<file path="config.mk">
export PLATFORM = ihp-sg13g2
export DESIGN_NAME = opr_sequencer
export DESIGN_NICKNAME = d
export VERILOG_FILES = /design/src/rtl/opr_sequencer.sv
export SDC_FILE = /design/constraint.sdc
export NUM_CORES = 1
export LEC_CHECK = 0
export ABC_AREA = 1
export BUFFER_PORTS_ARGS = -buffer_cell sg13g2_buf_2
export CAP_MARGIN = 0
export CELL_PAD_IN_SITES_DETAIL_PLACEMENT = 0
export CELL_PAD_IN_SITES_GLOBAL_PLACEMENT = 1
export CORE_AREA = 20 20 87 90
export CTS_BUF_LIST = sg13g2_buf_8
export DETAILED_ROUTE_END_ITERATION = 8
export DIE_AREA = 0 0 107 110
export GPL_TIMING_DRIVEN = 0
export PLACE_DENSITY_LB_ADDON = 0.08
export SLEW_MARGIN = 30
export SYNTH_ARGS = -nofsm -noshare
export SYNTH_HDL_FRONTEND = slang
export SYNTH_SLANG_ARGS = --single-unit
export TNS_END_PERCENT = 20
</file>
<file path="constraint.sdc">
create_clock -name clk -period 2.9 [get_ports clk]
set_input_delay 0.145 -clock clk [delete_from_list [all_inputs] [get_ports clk]]
set_output_delay 0.145 -clock clk [all_outputs]
set_load 0.01 [all_outputs]
</file>
<file path="src/rtl/opr_sequencer.sv">
// Step sequencer for the PDP-8 OPR instruction: issues one datapath strobe group per cycle, skipping idle steps.
// Optional Group 3 MQ step compiled in with `define OPR_GROUP3_EN.
module opr_sequencer (
    input  logic        clk,
    input  logic        reset,
    input  logic        start,
    input  logic [11:0] ir,
    input  logic        ac_zero,
    input  logic        ac_neg,
    input  logic        link,
    output logic        busy,
    output logic        done,
    output logic        clr_ac,
    output logic        clr_l,
    output logic        cma,
    output logic        cml,
    output logic        iac,
    output logic        rot_l,
    output logic        rot_r,
    output logic        bsw,
    output logic        or_sr,
    output logic        halt,
    output logic        mqa,
    output logic        mql,
    output logic        skip
);

    typedef enum logic [3:0] {
        IDLE, S_CLR, S_CMP, S_INC, S_ROT1, S_ROT2, S_SKP, S_SR, S_MQ, S_DONE
    } state_t;

    typedef enum logic [1:0] {GRP1, GRP2, GRP3} grp_t;

    state_t      state_q;
    state_t      state_d;
    logic [11:0] ir_q;
    logic        skip_q;
    logic        accept;
    logic        skip_cond;
    grp_t        grp_q;

    function automatic grp_t grp_of(input logic [11:0] i);
        if (!i[8])
            return GRP1;
        else if (!i[0])
            return GRP2;
        else
            return GRP3;
    endfunction

    function automatic logic step_en(input state_t s, input logic [11:0] i);
        grp_t g;
        logic one_rot;
        logic en;
        g       = grp_of(i);
        one_rot = i[3] ^ i[2];
        en      = 1'b0;
        case (s)
            S_CLR:  en = (g == GRP1) ? (i[7] | i[6]) : i[7];
            S_CMP:  en = (g == GRP1) && (i[5] | i[4]);
            S_INC:  en = (g == GRP1) && i[0];
            S_ROT1: en = (g == GRP1) && (one_rot || (i[1] && i[3:2] == 2'b00));
            S_ROT2: en = (g == GRP1) && i[1] && one_rot;
            S_SKP:  en = (g == GRP2);
            S_SR:   en = (g == GRP2) && (i[2] | i[1]);
`ifdef OPR_GROUP3_EN
            S_MQ:   en = (g == GRP3) && (i[6] | i[4]);
`else
            S_MQ:   en = 1'b0;
`endif
            default: en = 1'b0;
        endcase
        return en;
    endfunction

    // One global step order is consistent with every group's order; step_en filters by group.
    function automatic state_t step_at(input int k);
        case (k)
            0:       return S_SKP;
            1:       return S_CLR;
            2:       return S_CMP;
            3:       return S_INC;
            4:       return S_ROT1;
            5:       return S_ROT2;
            6:       return S_SR;
            7:       return S_MQ;
            default: return S_DONE;
        endcase
    endfunction

    function automatic state_t next_step(input state_t cur, input logic [11:0] i);
        state_t nxt;
        logic   past;
        nxt  = S_DONE;
        past = (cur == IDLE);
        for (int k = 0; k < 8; k++) begin
            if (past && nxt == S_DONE && step_en(step_at(k), i))
                nxt = step_at(k);
            if (step_at(k) == cur)
                past = 1'b1;
        end
        return nxt;
    endfunction

    assign accept    = (state_q == IDLE) && start && (ir[11:9] == 3'b111);
    assign grp_q     = grp_of(ir_q);
    assign skip_cond = (ir_q[6] & ac_neg) | (ir_q[5] & ac_zero) | (ir_q[4] & link);
    assign skip      = skip_q;

    always_ff @(posedge clk) begin
        if (reset) begin
            state_q <= IDLE;
            ir_q    <= 12'd0;
            skip_q  <= 1'b0;
        end else begin
            state_q <= state_d;
            if (accept) begin
                ir_q   <= ir;
                skip_q <= 1'b0;
            end else if (state_q == S_SKP) begin
                skip_q <= ir_q[3] ^ skip_cond;
            end
        end
    end

    always_comb begin
        state_d = state_q;
        case (state_q)
            IDLE:    if (accept) state_d = next_step(IDLE, ir);
            S_DONE:  state_d = IDLE;
            default: state_d = next_step(state_q, ir_q);
        endcase
    end

    always_comb begin
        busy   = (state_q != IDLE);
        done   = (state_q == S_DONE);
        clr_ac = 1'b0;
        clr_l  = 1'b0;
        cma    = 1'b0;
        cml    = 1'b0;
        iac    = 1'b0;
        rot_l  = 1'b0;
        rot_r  = 1'b0;
        bsw    = 1'b0;
        or_sr  = 1'b0;
        halt   = 1'b0;
        mqa    = 1'b0;
        mql    = 1'b0;
        case (state_q)
            S_CLR: begin
                clr_ac = ir_q[7];
                clr_l  = (grp_q == GRP1) && ir_q[6];
            end
            S_CMP: begin
                cma = ir_q[5];
                cml = ir_q[4];
            end
            S_INC:  iac = ir_q[0];
            S_ROT1, S_ROT2: begin
                // Both rotate bits together is undefined on the PDP-8; emit nothing.
                if (ir_q[1] && ir_q[3:2] == 2'b00) begin
                    bsw = (state_q == S_ROT1);
                end else if (ir_q[3] ^ ir_q[2]) begin
                    rot_r = ir_q[3];
                    rot_l = ir_q[2];
                end
            end
            S_SR: begin
                or_sr = ir_q[2];
                halt  = ir_q[1];
            end
`ifdef OPR_GROUP3_EN
            S_MQ: begin
                mqa = ir_q[6];
                mql = ir_q[4];
            end
`endif
            default: ;
        endcase
    end

endmodule

</file>
==> results of run 1 <==
-- cell usage after synthesis --
master     n  area share
inv_1     25       0.073
nand2_1   19       0.074
a21oi_1   18       0.088
nor2_1    16       0.063
dfrbpq_1  14        0.37
o21ai_1   14       0.068
nand3_1    9       0.044
nor3_1     6       0.029
nor2_2     4       0.023
nor2b_1    3       0.015
nor4_1     3       0.018
a221oi_1   2       0.016
buf_1      2      0.0078
inv_2      2      0.0078
nand2_2    2       0.012
nand2b_1   2      0.0098
a21o_1     1      0.0068
a21oi_2    1      0.0078
a22oi_1    1      0.0058
and4_1     1      0.0078
buf_8      1       0.013
inv_4      1      0.0059
nor2b_2    1      0.0068
or2_1      1      0.0049
tiehi      1      0.0039
tielo      1      0.0039
xnor2_1    1      0.0078
xor2_1     1      0.0078
-- registers in the layout, indices dropped and copies added (netlist names) --
| name | cells |
|---|---|
| ir_q | 9 |
| skip | 1 |
| state_q | 4 |
-- stage by stage --
stage / hold slack [ps] / utilization / setup slack [ps] / total power [W]
after floorplan: 200.8 / - / 1816 / 0.0003358
after global placement: 274.4 / 0.5201 / 1685 / 0.0003610
after detailed placement: 283.1 / 0.5252 / 1445 / 0.0003633
after CTS: 143.9 / 0.5417 / 1423 / 0.0004864
after global routing: 139.0 / 0.5417 / 1265 / 0.0005042
final: 146.8 / 0.5417 / 1445 / 0.0004831
-- critical path: stages (launching register included) --
cell      delay [ps]
dfrbpq_1         200
nor2_2            90
nand3_1          270
inv_4             90
nand2_2           70
buf_1            180
buf_8            120
buf_1            150
o21ai_1          110
a21oi_1           40
-- power groups by stage --
stage / Sequential, W / Combinational, W / Clock, W
6_report: 0.000279 / 0.0000828 / 0.000121
5_1_grt: 0.000280 / 0.0000944 / 0.000130
4_1_cts: 0.000279 / 0.0000825 / 0.000125
3_5_place_dp: 0.000282 / 0.0000817 / 0
3_3_place_gp: 0.000282 / 0.0000794 / 0
2_1_floorplan: 0.000280 / 0.0000554 / 0
-- cell families after synthesis --
group,after synthesis
buffers and inverters,31
AOI/OAI and AO/OA,37
xor gates and xnor gates,2
other,2
DFF,14
and+or+nand+nor,67
-- per-layer routing --
layer,GRT usage,up-vias,wire length (um)
Metal1,-,594,-
Metal2,0.1332,458,2262
Metal3,0.08790,19,1917
Metal4,0,0,110
Metal5,0,-,0
-- final timing paths --
kind / cells after the start / from / endpoint / slack [ps]
max reg2reg: 9 / state_q[2]$_SDFFE_PP0P_ / ir_q[4]$_SDFFE_PP0P_ / 1440
min: 2 / reset / skip$_SDFFE_PP0P_ / 150
max: 9 / state_q[2]$_SDFFE_PP0P_ / ir_q[4]$_SDFFE_PP0P_ / 1440
min reg2reg: 2 / ir_q[6]$_SDFFE_PP0P_ / ir_q[6]$_SDFFE_PP0P_ / 310
-- final cells by class --
type	count	area [um^2]	share of cell area
Buffer	3	38.10	0.01641
Clock buffer	3	70.76	0.03047
Inverter	28	161.5	0.06953
Multi-Input combinational cell	106	956.2	0.4117
Sequential cell	14	685.8	0.2953
Tie cell	16	116.1	0.05000
Timing Repair Buffer	33	293.9	0.1266
==> flow_metrics.env, run 1 <==
export IMPL_status="finished clean"
export IMPL_maxCapViolations=0
export IMPL_fmax_ghz=0.6872
export IMPL_netlist_area_um2=1856
export IMPL_cp_start_kind="flip-flop"
export IMPL_design_area_um2=2322
export IMPL_ys_seq_elements=14
export IMPL_ir_worst_vdd_mv=4.298
export IMPL_drtPass1Iterations=4
export IMPL_final_setup_tns_ps=0
export IMPL_drc=0
export IMPL_crit_fanout=8
export IMPL_synth_xor_xnor_area_share=0.01564
export IMPL_avgSynthCellArea_um2=12.13
export IMPL_clockBufferDepth=2
export IMPL_yosysUniqueCellTypes=28
export IMPL_clock_latency_ps=130
export IMPL_drv_slew=0
export IMPL_synth_comb_area_leader="simple AND/OR/NAND/NOR gates"
export IMPL_yosysSeqAreaShare=0.3695
export IMPL_num_vias=1071
export IMPL_cts_tree="built"
export IMPL_dp_cells=200
export IMPL_antenna_cells=0
export IMPL_avgViaCountPerCell=5.276
export IMPL_yosys_warnings=1
export IMPL_nFillCells=265
export IMPL_cp_required_ps=2910
export IMPL_ant_nets=0
export IMPL_fin_skew_ps=0.4461
export IMPL_final_cells=203
export IMPL_finalCriticalPeriod_ps=1455
export IMPL_row_count=17
export IMPL_clockRootBuffer="buf_8"
export IMPL_grt_pass1_wl_um=7048
export IMPL_start_util=0.4329
export IMPL_synth_compound_area_frac=0.1926
export IMPL_finalSetupViolCount=0
export IMPL_gr_total_overflow=0
export IMPL_final_cell_mix="buf_2 (30), inv_1 (25), nand2_1 (19)"
export IMPL_core_area_um2=4287
export IMPL_p_clk_frac=0.251
export IMPL_die_area_um2=11770
export IMPL_hold_class="input port to flip-flop"
export IMPL_grt_pass1_vias=1167
export IMPL_p_sw_w=0.0001028
export IMPL_slew_headroom=0.8823
export IMPL_power_share_sequential=0.578
export IMPL_drv_fanout=0
export IMPL_nWellTaps=0
export IMPL_arrival_ps=1460
export IMPL_end_kind="flip-flop"
export IMPL_areaGrowthSynthToFinish_pct=25.12
export IMPL_layout_drive_gt1_share=0.2217
export IMPL_grt_setup_unrepaired="no"
export IMPL_post_route_period_util=0.5018
export IMPL_ios=33
export IMPL_final_common_cell="buf_2"
export IMPL_layout_nets=223
export IMPL_grt_total_usage=0.05420
export IMPL_ctsHoldBuffers=0
export IMPL_wl_per_cell_um=21.13
export IMPL_die_height_um=110
export IMPL_cts_htree_levels=1
export IMPL_chipWidth_um=107
export IMPL_intPower_w=0.0003802
export IMPL_clkSlewWorstSetupHoldPaths_ps=30
export IMPL_antenna_found_initial=0
export IMPL_io_buffers=30
export IMPL_dp_hpwl_um=3692
export IMPL_cts_setup_buffers=0
export IMPL_finalHoldViolCount=0
export IMPL_cts_sinks=14
export IMPL_synthCells=153
export IMPL_max_slew_worst_pin_slew_ps=295.1
export IMPL_leakagePower_nw=130.0
export IMPL_sw_frac_of_total=0.2128
export IMPL_place_congestion=0.5204
export IMPL_grt_max_degree=9
export IMPL_synth_simple_gate_area_frac=0.3069
export IMPL_muxShareOfSynthArea=0
export IMPL_drt_iter0_drc=72
export IMPL_p_per_area_nw_per_um2=208.0
export IMPL_cts_buffers=3
export IMPL_place_area_um2=2252
export IMPL_power_frac_comb=0.171
export IMPL_worstSetupPathType="flip-flop to flip-flop"
export IMPL_routed_wl_um=4289
export IMPL_cts_resized=0
Note: power is estimated with default switching activity, not from simulation.
==> run 2, diff against run 1 <==
--- a/config.mk
+++ b/config.mk
@@ -5,15 +5,15 @@
 export SDC_FILE = /design/constraint.sdc
 export NUM_CORES = 1
 export LEC_CHECK = 0
-export ABC_AREA = 1
+export ABC_AREA = 0
 export BUFFER_PORTS_ARGS = -buffer_cell sg13g2_buf_2
 export CAP_MARGIN = 0
 export CELL_PAD_IN_SITES_DETAIL_PLACEMENT = 0
 export CELL_PAD_IN_SITES_GLOBAL_PLACEMENT = 1
-export CORE_AREA = 20 20 87 90
+export CORE_AREA = 20 20 93 96
 export CTS_BUF_LIST = sg13g2_buf_8
 export DETAILED_ROUTE_END_ITERATION = 8
-export DIE_AREA = 0 0 107 110
+export DIE_AREA = 0 0 113 116
 export GPL_TIMING_DRIVEN = 0
 export PLACE_DENSITY_LB_ADDON = 0.08
 export SLEW_MARGIN = 30
==> constraint.sdc (replaced) <==
create_clock -name clk -period 1.5 [get_ports clk]
set_input_delay 0.075 -clock clk [delete_from_list [all_inputs] [get_ports clk]]
set_output_delay 0.075 -clock clk [all_outputs]
set_load 0.01 [all_outputs]
==> run 2 against run 1 <==
  * Sequential cell count stayed put
  * Clock power increased by 90%
  * Count of clock-buffer cells in the layout is the same
  * Fmax is 4.3% higher
  * Worst hold slack worse by 19 ps
  * Power up 110%
  * Final cell count increased by 9.9%
  * Sequential share of layout area down 3.0 points
  * Worst setup slack lost 1300 ps
==> flow_metrics.env, run 2 <==
export IMPL_status="finished clean"
export IMPL_clkSlewWorstSetupHoldPaths_ps=30
export IMPL_intPower_w=0.0007791
export IMPL_crit_chain="buf_1 -> or4_1 -> or2_1 -> buf_4 -> buf_1 -> nor2_2 -> and2_1 -> a21o_1"
export IMPL_io_buffers=30
export IMPL_clockBufferDepth=2
export IMPL_nWellTaps=0
export IMPL_final_setup_tns_ps=0
export IMPL_p_clk_frac=0.225
export IMPL_cp_startpoint="state_q[1]$_SDFFE_PP0P_"
export IMPL_yosysUniqueCellTypes=29
export IMPL_avgViaCountPerCell=5.861
export IMPL_clock_latency_ps=130
export IMPL_hold_class="input port to flip-flop"
export IMPL_synth_xor_xnor_area_share=0.006963
export IMPL_synth_simple_gate_area_frac=0.4308
export IMPL_cp_slowest_cell="or4_1"
export IMPL_p_sw_w=0.0002435
export IMPL_power_frac_comb=0.236
export IMPL_regToRegStartpoint="state_q[1]$_SDFFE_PP0P_"
export IMPL_areaGrowthSynthToFinish_pct=24.11
export IMPL_crit_top_cell="buf_1"
export IMPL_wl_per_cell_um=22.72
export IMPL_finalHoldViolCount=0
export IMPL_synth_common_cells="nand2_1 (27), a21oi_1 (15), nor2_1 (15)"
export IMPL_yosysSeqAreaShare=0.3290
export IMPL_core_area_um2=5206
export IMPL_fin_skew_ps=0.3329
export IMPL_worstSetupPathType="flip-flop to flip-flop"
export IMPL_postLayoutSetupSlackWorst_ps=105.1
export IMPL_largest_register_ff_count=9
export IMPL_cts_htree_levels=1
export IMPL_end_kind="flip-flop"
export IMPL_sw_frac_of_total=0.2381
export IMPL_nFillCells=344
export IMPL_rrSetupSlack_ps=110
export IMPL_die_height_um=116
export IMPL_synthCells=168
export IMPL_reg2reg_to="state_q[0]$_SDFFE_PP0P_"
export IMPL_arrival_ps=1410
export IMPL_chipWidth_um=113
export IMPL_cts_sinks=14
export IMPL_start_util=0.4005
export IMPL_finalCriticalPeriod_ps=1395
export IMPL_ir_worst_vdd_mv=1.833
export IMPL_drt_iter0_drc=98
export IMPL_muxShareOfSynthArea=0
export IMPL_grt_pass1_wl_um=8373
export IMPL_maxCapViolations=0
export IMPL_synth_comb_area_leader="simple AND/OR/NAND/NOR gates"
export IMPL_power_share_sequential=0.539
export IMPL_dp_hpwl_um=4258
export IMPL_drc=0
export IMPL_leakagePower_nw=169.1
export IMPL_max_slew_worst_pin_slew_ps=224.6
export IMPL_drv_fanout=0
export IMPL_place_ws_ps=106.9
export IMPL_die_area_um2=13110
export IMPL_antenna_cells=0
export IMPL_gr_total_overflow=0
export IMPL_netlist_area_um2=2085
export IMPL_ys_seq_elements=14
export IMPL_place_congestion=0.4942
export IMPL_worstSetupEndpoint="state_q[0]$_SDFFE_PP0P_"
export IMPL_synth_top_flop_cell="dfrbpq_1"
export IMPL_final_common_cell="buf_2"
export IMPL_layout_nets=243
export IMPL_ios=33
export IMPL_avgSynthCellArea_um2=12.41
export IMPL_antenna_found_initial=0
export IMPL_crit_fanout=8
export IMPL_cts_setup_buffers=0
export IMPL_clockRootBuffer="buf_8"
export IMPL_p_per_area_nw_per_um2=395.3
export IMPL_grt_total_usage=0.05555
export IMPL_drv_slew=0
export IMPL_num_vias=1307
export IMPL_routed_wl_um=5066
export IMPL_yosys_warnings=1
export IMPL_synth_area_leaders="dfrbpq_1 (33%), nand2_1 (9.4%), a21oi_1 (6.5%), nor2_1 (5.2%), nor3_1 (5.2%)"
export IMPL_cp_required_ps=1510
export IMPL_finalSetupViolCount=0
export IMPL_ant_nets=0
export IMPL_cts_resized=0
export IMPL_grt_setup_unrepaired="no"
export IMPL_cp_slowest_stage_delay_ps=300
export IMPL_slew_headroom=0.9104
export IMPL_cts_tree="built"
export IMPL_top_register="ir_q"
export IMPL_cts_buffers=3
export IMPL_grt_pass1_vias=1413
export IMPL_rr_worst_depth=8
export IMPL_grt_max_degree=9
export IMPL_ctsHoldBuffers=0
export IMPL_post_route_period_util=0.9299
export IMPL_yosys_area_top_type_share=0.3290
export IMPL_row_count=19
export IMPL_yosysTopAreaCell="dfrbpq_1"
export IMPL_yosysMostFrequentCell="nand2_1"
export IMPL_fmax_ghz=0.7169
export IMPL_drtPass1Iterations=4
export IMPL_final_cell_mix="buf_2 (31), nand2_1 (27), nor2_1 (15), a21oi_1 (15)"
export IMPL_cp_start_kind="flip-flop"
export IMPL_synth_compound_area_frac=0.1653
export IMPL_layout_drive_gt1_share=0.1749
==> run 2: worst max-delay path, delay by kind of cell, from the launching register on <==
family / cells / cell delay (ps)
compound gates: 1 / 90
flops: 1 / 180
simple gates: 4 / 650
buf+inv: 3 / 360
==> run 2: final cells by class <==
cell class                 instances  area, um^2  area share
clock buffer                       3       70.76     0.02735
sequential                        14       685.8      0.2651
timing repair buffer              38       330.2      0.1276
inverter                           7       38.10     0.01473
tie                               16       116.1     0.04488
multi-input combinational        136        1257      0.4860
buffer                             9       88.91     0.03436
==> run 2: layer usage <==
layer	global-route usage	wire length (um)	vias up
Metal3	0.08305	2137	45
Metal1	-	-	694
Metal2	0.1458	2653	566
Metal5	0	17	-
Metal4	0	258	2
==> run 2: kinds of logic (layout without fill, tap and decap cells) <==
kind of cell	count (synthesis)	in the layout
xor gates and xnor gates	1	1
other	2	16
AOI/OAI and AO/OA	34	34
and+or+nand+nor	101	101
buffers and inverters	16	57
DFF	14	14
==> run 2: metrics by stage <==
| step | power, W | cells | cell area [um^2] | hold WS [ps] | utilization |
|---|---|---|---|---|---|
| 4_1_cts | 0.001032 | 223 | 2587 | 125.8 | 0.4970 |
| 6_report | 0.001023 | 223 | 2587 | 127.9 | 0.4970 |
| 3_3_place_gp | 0.0007836 | 212 | 2459 | 252.6 | 0.4723 |
| 2_1_floorplan | 0.0007068 | 182 | 2186 | 180.8 | - |
| 5_1_grt | 0.001073 | 223 | 2587 | 143.6 | 0.4970 |
| 3_5_place_dp | 0.0007972 | 220 | 2517 | 261.5 | 0.4834 |
==> run 2: power groups by stage <==
stage / logic [W] / clock network, W / registers [W]
after floorplan: 0.000155 / 0 / 0.000552
after global routing: 0.000271 / 0.000249 / 0.000554
after detailed placement: 0.000241 / 0 / 0.000557
after CTS: 0.000242 / 0.000239 / 0.000552
final: 0.000241 / 0.000230 / 0.000551
after global placement: 0.000227 / 0 / 0.000557
==> run 2: worst min-delay path by stage <==
stage / from / to / slack (ps) / cells after the start
2_1_floorplan: ir[0] / ir_q[0]$_SDFFE_PP0P_ / 180 / 2
6_report: ir[1] / ir_q[1]$_SDFFE_PP0P_ / 130 / 3
5_1_grt: ir[4] / ir_q[4]$_SDFFE_PP0P_ / 140 / 3
3_5_place_dp: ir[1] / ir_q[1]$_SDFFE_PP0P_ / 260 / 3
4_1_cts: ir[1] / ir_q[1]$_SDFFE_PP0P_ / 130 / 3
3_3_place_gp: ir[1] / ir_q[1]$_SDFFE_PP0P_ / 250 / 3
==> run 3, diff against run 2 <==
--- a/config.mk
+++ b/config.mk
@@ -10,10 +10,9 @@
 export CAP_MARGIN = 0
 export CELL_PAD_IN_SITES_DETAIL_PLACEMENT = 0
 export CELL_PAD_IN_SITES_GLOBAL_PLACEMENT = 1
-export CORE_AREA = 20 20 93 96
-export CTS_BUF_LIST = sg13g2_buf_8
+export CORE_AREA = 20 20 94 97
 export DETAILED_ROUTE_END_ITERATION = 8
-export DIE_AREA = 0 0 113 116
+export DIE_AREA = 0 0 114 117
 export GPL_TIMING_DRIVEN = 0
 export PLACE_DENSITY_LB_ADDON = 0.08
 export SLEW_MARGIN = 30
==> run 3 against run 2 <==
  * Utilization decreased by 1.2 points
  * Combinational power decreased by 2%
  * Count of clock-buffer cells in the layout is the same
  * Fmax shrank 2.7%
  * Routed wire length grew 2.3%
  * Clock skew grew 2.5 ps
  * Clock power fell by 37%
  * Global-route usage shrank 0.082 points
==> flow_metrics.env, run 3 (synthesized netlist as in run 2, its figures left out) <==
export IMPL_cts_htree_levels=1
export IMPL_max_slew_worst_pin_slew_ps=234.7
export IMPL_clock_latency_ps=170
export IMPL_antenna_cells=0
export IMPL_drc=0
export IMPL_num_vias=1322
export IMPL_ctsHoldBuffers=0
export IMPL_grt_busiest_layer="Metal2"
export IMPL_clockBufferDepth=2
export IMPL_grt_use_metal3=0.08241
export IMPL_finalCriticalPeriod_ps=1434
export IMPL_slew_headroom=0.9064
export IMPL_worstSetupPathType="flip-flop to flip-flop"
export IMPL_grt_max_degree=9
export IMPL_clockRootBuffer="buf_4"
export IMPL_chipWidth_um=114
export IMPL_leakagePower_nw=172.0
export IMPL_holdPathEnd="ir_q[1]$_SDFFE_PP0P_"
export IMPL_drv_fanout=0
export IMPL_power_share_sequential=0.590
export IMPL_final_cells=223
export IMPL_p_per_area_nw_per_um2=364.1
export IMPL_crit_fanout=8
export IMPL_fmax_ghz=0.6975
export IMPL_use_metal4=0
export IMPL_largest_register_ff_count=9
export IMPL_die_height_um=117
export IMPL_hold_class="input port to flip-flop"
export IMPL_arrival_ps=1490
export IMPL_start_util=0.3953
export IMPL_rrSetupSlack_ps=70
export IMPL_grtUsagemetal2=0.1426
export IMPL_drv_slew=0
export IMPL_sw_frac_of_total=0.2458
export IMPL_drt_iter0_drc=95
export IMPL_ios=33
export IMPL_final_common_cell="buf_2"
export IMPL_end_kind="flip-flop"
export IMPL_maxCapViolations=0
export IMPL_clkSlewWorstSetupHoldPaths_ps=50
export IMPL_io_buffers=30
export IMPL_avgViaCountPerCell=5.928
export IMPL_cp_required_ps=1560
export IMPL_p_clk_frac=0.155
export IMPL_antenna_found_initial=0
export IMPL_post_route_period_util=0.9558
export IMPL_wl_per_cell_um=23.24
export IMPL_routed_wl_um=5183
export IMPL_cts_tree="built"
export IMPL_hp_start="ir[1]"
export IMPL_dp_cells=220
export IMPL_cp_start_kind="flip-flop"
export IMPL_intPower_w=0.0007028
export IMPL_ir_worst_vdd_mv=4.059
export IMPL_gr_total_overflow=0
export IMPL_dp_hpwl_um=4337
export IMPL_place_congestion=0.4993
export IMPL_grt_total_usage=0.05473
export IMPL_nFillCells=358
export IMPL_grt_setup_unrepaired="no"
export IMPL_cts_setup_buffers=0
export IMPL_nWellTaps=0
export IMPL_cts_sinks=14
export IMPL_p_sw_w=0.0002291
export IMPL_holdPathStages=3
export IMPL_rr_worst_depth=8
export IMPL_layout_drive_gt1_share=0.1749
export IMPL_finalHoldViolCount=0
export IMPL_cts_resized=0
export IMPL_layout_nets=243
export IMPL_grt_pass1_wl_um=8308
export IMPL_cts_buffers=3
export IMPL_power_frac_comb=0.255
export IMPL_finalSetupViolCount=0
export IMPL_die_area_um2=13340
export IMPL_areaGrowthSynthToFinish_pct=22.80
export IMPL_drtPass1Iterations=4
export IMPL_ant_nets=0
export IMPL_status="finished clean"
export IMPL_reg2reg_to="state_q[0]$_SDFFE_PP0P_"
export IMPL_row_count=19
export IMPL_grt_pass1_vias=1369
export IMPL_fin_skew_ps=2.788
export IMPL_final_cell_mix="buf_2 (31), nand2_1 (27), nor2_1 (15), a21oi_1 (15)"
export IMPL_core_area_um2=5274
export IMPL_top_register="ir_q"
export IMPL_regToRegStartpoint="state_q[1]$_SDFFE_PP0P_"
export IMPL_final_setup_tns_ps=0
## run 3: changes by cell type in the layout (fill, tap and decap cells not counted)
cell   change
buf_8      -3
buf_4      +3
## run 3: critical path: stages (launching register included)
cell and delay, ps:
dfrbpq_1 190, buf_1 140, or4_1 300, or2_1 140
buf_4 80, buf_1 140, nor2_2 120, and2_1 110
a21o_1 100
## run 3: through the flow
step / setup slack, ps / hold WS [ps] / total power (W) / instance area (um^2) / util
after floorplan: 419.2 / 180.8 / 0.0007068 / 2186 / -
after global placement: 248.6 / 258.3 / 0.0007835 / 2459 / 0.4661
after detailed placement: 99.75 / 266.2 / 0.0007931 / 2517 / 0.4771
after CTS: 70.32 / 82.83 / 0.0009347 / 2560 / 0.4854
after global routing: 13.71 / 89.96 / 0.0009744 / 2560 / 0.4854
final: 66.33 / 82.58 / 0.0009321 / 2560 / 0.4854
## run 3: power groups by stage
stage	clock, W	sequential, W	combinational, W
2_1_floorplan	0	0.000552	0.000155
3_3_place_gp	0	0.000557	0.000226
5_1_grt	0.000158	0.000551	0.000265
4_1_cts	0.000148	0.000550	0.000237
6_report	0.000145	0.000550	0.000237
3_5_place_dp	0	0.000557	0.000236
## run 3: layout make-up
cell class	count	area, um^2	area share
plain buffers	9	88.91	0.03473
clock buffers	3	43.55	0.01701
inverters	7	38.10	0.01488
multi-input cells	136	1257	0.4911
flip-flops and latches	14	685.8	0.2679
tie cells	16	116.1	0.04536
repair buffers	38	330.2	0.1290
## run 3: worst max-delay path by stage
stage | start | slack (ps) | cells past startpoint | end
final | state_q[1]$_SDFFE_PP0P_ | 70 | 8 | state_q[0]$_SDFFE_PP0P_
after floorplan | state_q[1]$_SDFFE_PP0P_ | 420 | 6 | state_q[0]$_SDFFE_PP0P_
after CTS | state_q[1]$_SDFFE_PP0P_ | 70 | 8 | state_q[0]$_SDFFE_PP0P_
after global placement | state_q[1]$_SDFFE_PP0P_ | 250 | 5 | state_q[0]$_SDFFE_PP0P_
after detailed placement | state_q[1]$_SDFFE_PP0P_ | 100 | 8 | state_q[0]$_SDFFE_PP0P_
after global routing | state_q[1]$_SDFFE_PP0P_ | 10 | 8 | state_q[0]$_SDFFE_PP0P_
## run 3: metal layers
metal,vias to the layer above,routed length [um]
Metal1,689,-
Metal2,590,2822
Metal3,43,2161
Metal4,0,199
Metal5,-,0
